<file path="src/rtl/regfile_dump_sequencer.sv">
// Streams every general-purpose register out over a byte-wide valid/ready port.
// Drives the decode-stage debug read address and serializes each word LSB byte first.
module regfile_dump_sequencer #(
    parameter int unsigned NB_DATA = 32,
    parameter int unsigned NB_REG  = 5,
    parameter int unsigned N_REGS  = 32,
    parameter int unsigned NB_BYTE = 8
) (
    input  logic               i_clock,
    input  logic               i_reset,
    input  logic               i_start,
    input  logic               i_abort,
    input  logic [NB_DATA-1:0] i_reg_data,
    output logic               o_br_enable,
    output logic [NB_REG-1:0]  o_br_addr,
    output logic [NB_BYTE-1:0] o_tx_data,
    output logic               o_tx_valid,
    input  logic               i_tx_ready,
    output logic               o_busy,
    output logic               o_done
);

    localparam int unsigned N_BYTES = NB_DATA / NB_BYTE;
    localparam int unsigned NB_IDX  = (N_BYTES > 1) ? $clog2(N_BYTES) : 1;
    localparam logic [NB_IDX-1:0] LAST_IDX  = NB_IDX'(N_BYTES - 1);
    localparam logic [NB_REG-1:0] LAST_ADDR = NB_REG'(N_REGS - 1);

    typedef enum logic [1:0] {
        StIdle,
        StLatch,
        StSend,
        StDone
    } state_e;

    state_e              state_q;
    logic [NB_DATA-1:0]  shift_q;
    logic [NB_IDX-1:0]   index_q;
    logic [NB_REG-1:0]   addr_q;
    logic                br_enable_q;
    logic                tx_valid_q;
    logic                busy_q;
    logic                done_q;
    logic                handshake;

    assign handshake = tx_valid_q & i_tx_ready;

    // Abort in IDLE lands on the same values IDLE already holds, so it shares the reset path.
    always_ff @(posedge i_clock) begin
        if (i_reset || i_abort) begin
            state_q     <= StIdle;
            shift_q     <= '0;
            index_q     <= '0;
            addr_q      <= '0;
            br_enable_q <= 1'b0;
            tx_valid_q  <= 1'b0;
            busy_q      <= 1'b0;
            done_q      <= 1'b0;
        end else begin
            unique case (state_q)
                StIdle: begin
                    if (i_start) begin
                        state_q     <= StLatch;
                        addr_q      <= '0;
                        br_enable_q <= 1'b1;
                        busy_q      <= 1'b1;
                    end
                end
                StLatch: begin
                    shift_q    <= i_reg_data;
                    index_q    <= '0;
                    tx_valid_q <= 1'b1;
                    state_q    <= StSend;
                end
                StSend: begin
                    if (handshake) begin
                        shift_q <= shift_q >> NB_BYTE;
                        if (index_q == LAST_IDX) begin
                            tx_valid_q <= 1'b0;
                            index_q    <= '0;
                            if (addr_q == LAST_ADDR) begin
                                state_q     <= StDone;
                                br_enable_q <= 1'b0;
                                done_q      <= 1'b1;
                            end else begin
                                addr_q  <= addr_q + NB_REG'(1);
                                state_q <= StLatch;
                            end
                        end else begin
                            index_q <= index_q + NB_IDX'(1);
                        end
                    end
                end
                StDone: begin
                    done_q  <= 1'b0;
                    busy_q  <= 1'b0;
                    addr_q  <= '0;
                    state_q <= StIdle;
                end
                default: begin
                    state_q <= StIdle;
                end
            endcase
        end
    end

    assign o_br_enable = br_enable_q;
    assign o_br_addr   = addr_q;
    assign o_tx_data   = shift_q[NB_BYTE-1:0];
    assign o_tx_valid  = tx_valid_q;
    assign o_busy      = busy_q;
    assign o_done      = done_q;

endmodule

</file>
<file path="config.mk">
export PLATFORM = ihp-sg13g2
export DESIGN_NAME = regfile_dump_sequencer
export DESIGN_NICKNAME = d
export VERILOG_FILES = /design/src/rtl/regfile_dump_sequencer.sv
export SDC_FILE = /design/constraint.sdc
export NUM_CORES = 1
export LEC_CHECK = 0
export BUFFER_PORTS_ARGS = -buffer_cell sg13g2_buf_2
export CAP_MARGIN = 40
export CORE_AREA = 30 30 155 158
export CTS_CLUSTER_SIZE = 8
export DETAILED_ROUTE_END_ITERATION = 8
export DIE_AREA = 0 0 185 188
export MAX_ROUTING_LAYER = Metal4
export SYNTH_ARGS = -nofsm -noshare
export SYNTH_HDL_FRONTEND = slang
export SYNTH_SLANG_ARGS = --single-unit
</file>
<file path="constraint.sdc">
create_clock -name i_clock -period 2.3 [get_ports i_clock]
set_input_delay 0.46 -clock i_clock [delete_from_list [all_inputs] [get_ports i_clock]]
set_output_delay 0.46 -clock i_clock [all_outputs]
set_load 0.05 [all_outputs]
</file>
==> metrics.md <==
| Metric | Value |
|---|---|
| Crit end category | `flop` |
| Synth Register Bits | `45` |
| Reg-to-Reg Start | `state_q[1]` |
| DRC | `0` |
| Drt total wl | `between 8000 and 9000 um` |
| Hold Path Stages | `2` |
| Crit path max-delay family | `buffers and inverters` |
| Wire length on Metal3 | `roughly 4300 um` |
| Synth unique cells | `33` |
| CP max-delay cell | `buf_1` |
| First DRT Iteration DRCs | `75` |
| Pre-CTS setup slack | `approximately 0.83 ns` |
| Hold Crit Class | `flop to flop` |
| Max Root-Sink Buffers | `2` |
| Largest net degree at the start of global routing | `9` |
| Placer Congestion | `between 0.6 and 0.7` |
| TritonCTS clock tree | `built` |
| CP bufs+invs | `2` |
| Top Ports | `54` |
| # diodes | `0` |
| Final hold violations | `0` |
| Tot GR Track Use | `0.0482` |
| Complex-gate fraction of the synthesized area | `0.0695` |
| Initial Util | `0.296` |
| Vert. Die Dim | `approximately 190 um` |
| Mux cell area share after synthesis | `0.0910` |
| Initial antenna violation count | `0` |
| Die Area | `between 0.03 and 0.04 mm^2` |
| Drt first pass iters | `4` |
| MaxCap Viol Count | `0` |
| Row Count | `33` |
| Routed vias/inst | `5.31` |
| Mapped Cells | `255` |
| First-pass GRT wire length | `approximately 14000 um` |
| Die Wd | `about 190 um` |
| Cts hold-fix bufs | `0` |
| Hold Crit Start | `o_done` |
| Final WS setup | `between 0.9 and 1 ns` |
| Crit Path Max Fanout | `8` |
| RSZ-0062 raised after global routing | `no` |
| Highest clock rate | `727 MHz` |
| Slowest stage delay, CP | `0.26 ns` |
| Pleak | `648 nW` |
| Clock Tree Root | `buf_4` |
| Fin util | `0.345` |
| Pins Over Slew Limit | `0` |
| CP arrival | `between 1 and 1.5 ns` |
| Max H-tree Level | `3` |
| Reg2reg end | `shift_q[11]` |
| Largest family of logic cells by synthesized area | `simple AND/OR/NAND/NOR gates` |
| Relative slew slack | `0.863` |
| Detailed Place HPWL | `roughly 7300 um` |
| Worst path cell trace | `buf_1, nor2b_1, a21o_1, buf_1, nor2_2, nor3_2` |
| Port bufs | `53` |
| Tcrit/Tclk final | `0.598` |
| Wl on Metal2 | `4630 um` |
| Most frequent cell on the critical path | `buf_1` |
| Post-Synthesis Cell Area | `roughly 0.0046 mm^2` |
| Sequential area share after synthesis | `0.480` |
| Simple-gate share of the synthesized area | `0.278` |
| Synthesis Warnings | `1` |
| Clk slew on worst S/H paths | `~0.05 ns` |
| # clock sinks | `45` |
| Worst-Margin Slew | `0.344 ns` |
| Nets | `397` |
| Hold Path End | `o_done` |
| TritonCTS buffer count | `9` |
| Later-pin clock latency in the skew report | `0.23 ns` |
| FF-to-FF path depth | `6` |
| Number of nets still failing antenna checks after routing | `0` |
| Share of cells above drive strength 1 | `0.299` |
| Routed length per instance | `approximately 25 um` |
| Post-CTS Setup Bufs | `0` |
| CTS-repair resized insts | `0` |
| Final TNS setup | `0 ns` |
| Clock Skew | `0.00691 ns` |
| Vias in the first global route | `2130` |
| Metal4 WL | `between 40 and 50 um` |
| Max-fanout violation count | `0` |
| Core box area | `roughly 0.016 mm^2` |
| Kind of critical path | `flop to flop` |
| Area grow syn2layout | `16.7%` |
| Vias | `approximately 1900` |
| Levels on crit path | `6` |
| Xor and xnor fraction of the mapped netlist area | `0` |
| R2r setup slk | `between 0.9 and 1 ns` |
| GRT overflow | `0` |
| Power per cell area | `roughly 280 mW/mm^2` |
| Status | `finished, final reports clean` |
| Kind of start point of the critical path | `flop` |
| Final Setup Violations | `0` |
| Mapped Avg Cell Area | `~18 um^2` |
| Critical Path RT | `roughly 2.4 ns` |
| N_taps | `0` |
| Maximum VDD drop | `0.00239 V` |
| Final Critical Period | `around 1.4 ns` |
[per-layer routing]
metal	part of all wire	global-route usage
Metal2	0.52	0.0818
Metal5	0	-
Metal4	0.0055	0
Metal3	0.48	0.0598
[cell families after synthesis]
family	after synthesis
AND/OR/NAND/NOR	126
flip-flops	45
buffers and inverters	30
AO/OA/AOI/OAI	30
other	1
multiplexers	23
[sequential cells by signal, indices dropped and copies added, names as in the netlist]
name         count
o_tx_valid       1
o_br_enable      1
o_done           1
shift_q         32
index_q          2
state_q          2
o_br_addr        5
o_busy           1
[cell usage after synthesis]
cell type   n  area [um^2]
a21o_1      2         25.4
a21oi_1     7         63.5
a21oi_2     1         14.5
a221oi_1    3         43.5
a22oi_1    10          108
and2_1      3         27.2
and2_2      2         21.8
and3_1      2         25.4
and4_1      1         14.5
buf_1      11         79.8
buf_16      2         90.7
buf_2       3         27.2
buf_4       4         58.1
buf_8       3         70.8
dfrbpq_1   45         2200
inv_1       7         38.1
mux2_1     23          417
nand2_1    10         72.6
nand2b_1    4         36.3
nand2b_2    1         14.5
nand3_1     4         36.3
nand4_1     3         32.7
nor2_1     42          305
nor2_2     20          218
nor2b_1     1         9.07
nor2b_2     1         12.7
nor3_1      9         81.6
nor3_2     20          327
nor4_1      1         10.9
nor4_2      1         21.8
o21ai_1     7         63.5
or2_1       1         9.07
tiehi       1         7.26
[worst max path at each step]
| stage | from | slack, ns | end |
|---|---|---|---|
| after floorplan | i_reset | 1.21 | o_done |
| after global placement | i_tx_ready | 0.84 | shift_q[6] |
| after detailed placement | i_tx_ready | 0.83 | shift_q[5] |
| after CTS | state_q[1] | 0.90 | shift_q[5] |
| after global routing | state_q[1] | 0.80 | shift_q[5] |
| final | state_q[1] | 0.92 | shift_q[11] |
[layout by cell type (no fill, tap or decap), types with 3 or more instances in the layout]
cell	synthesis	routed
and2_1	3	3
a221oi_1	3	3
nor2_1	42	42
a21oi_1	7	7
nor2_2	20	20
nand4_1	3	3
buf_4	4	9
inv_1	7	10
dfrbpq_1	45	45
nand3_1	4	4
o21ai_1	7	7
nand2_1	10	10
nand2b_1	4	4
nor3_2	20	20
buf_1	11	20
mux2_1	23	23
buf_2	3	53
a22oi_1	10	10
tiehi	1	45
nor3_1	9	9
[where the power goes]
group	total (W)	switching, W	internal [W]
registers	0.00108	0.00000578	0.00107
logic	0.000116	0.0000655	0.0000501
clock network	0.000326	0.000177	0.000148
[stage by stage]
step	instances	hold WS, ns	power [W]	instance area [um^2]
floorplan	299	0.281	0.00118	4910
global placement	349	0.280	0.00121	5210
detailed placement	349	0.294	0.00121	5210
CTS	361	0.309	0.00153	5350
global route	361	0.316	0.00157	5350
finish	361	0.298	0.00152	5350
[cell type report]
class,instances,area (um^2)
clock buffer,9,131
clock inverter,3,16.3
fill,1042,10200
inverter,7,38.1
multi-input combinational,179,2010
sequential,45,2200
tie,45,327
timing repair buffer,73,626
[worst register-to-register path: cells and delay by family, from the launching register on]
kind	cells	stage delay, ns
AO/OA/AOI/OAI	1	0.24
buffers and inverters	2	0.40
flip-flops	1	0.21
AND/OR/NAND/NOR	3	0.39
Note: power is estimated with default switching activity, not from simulation.
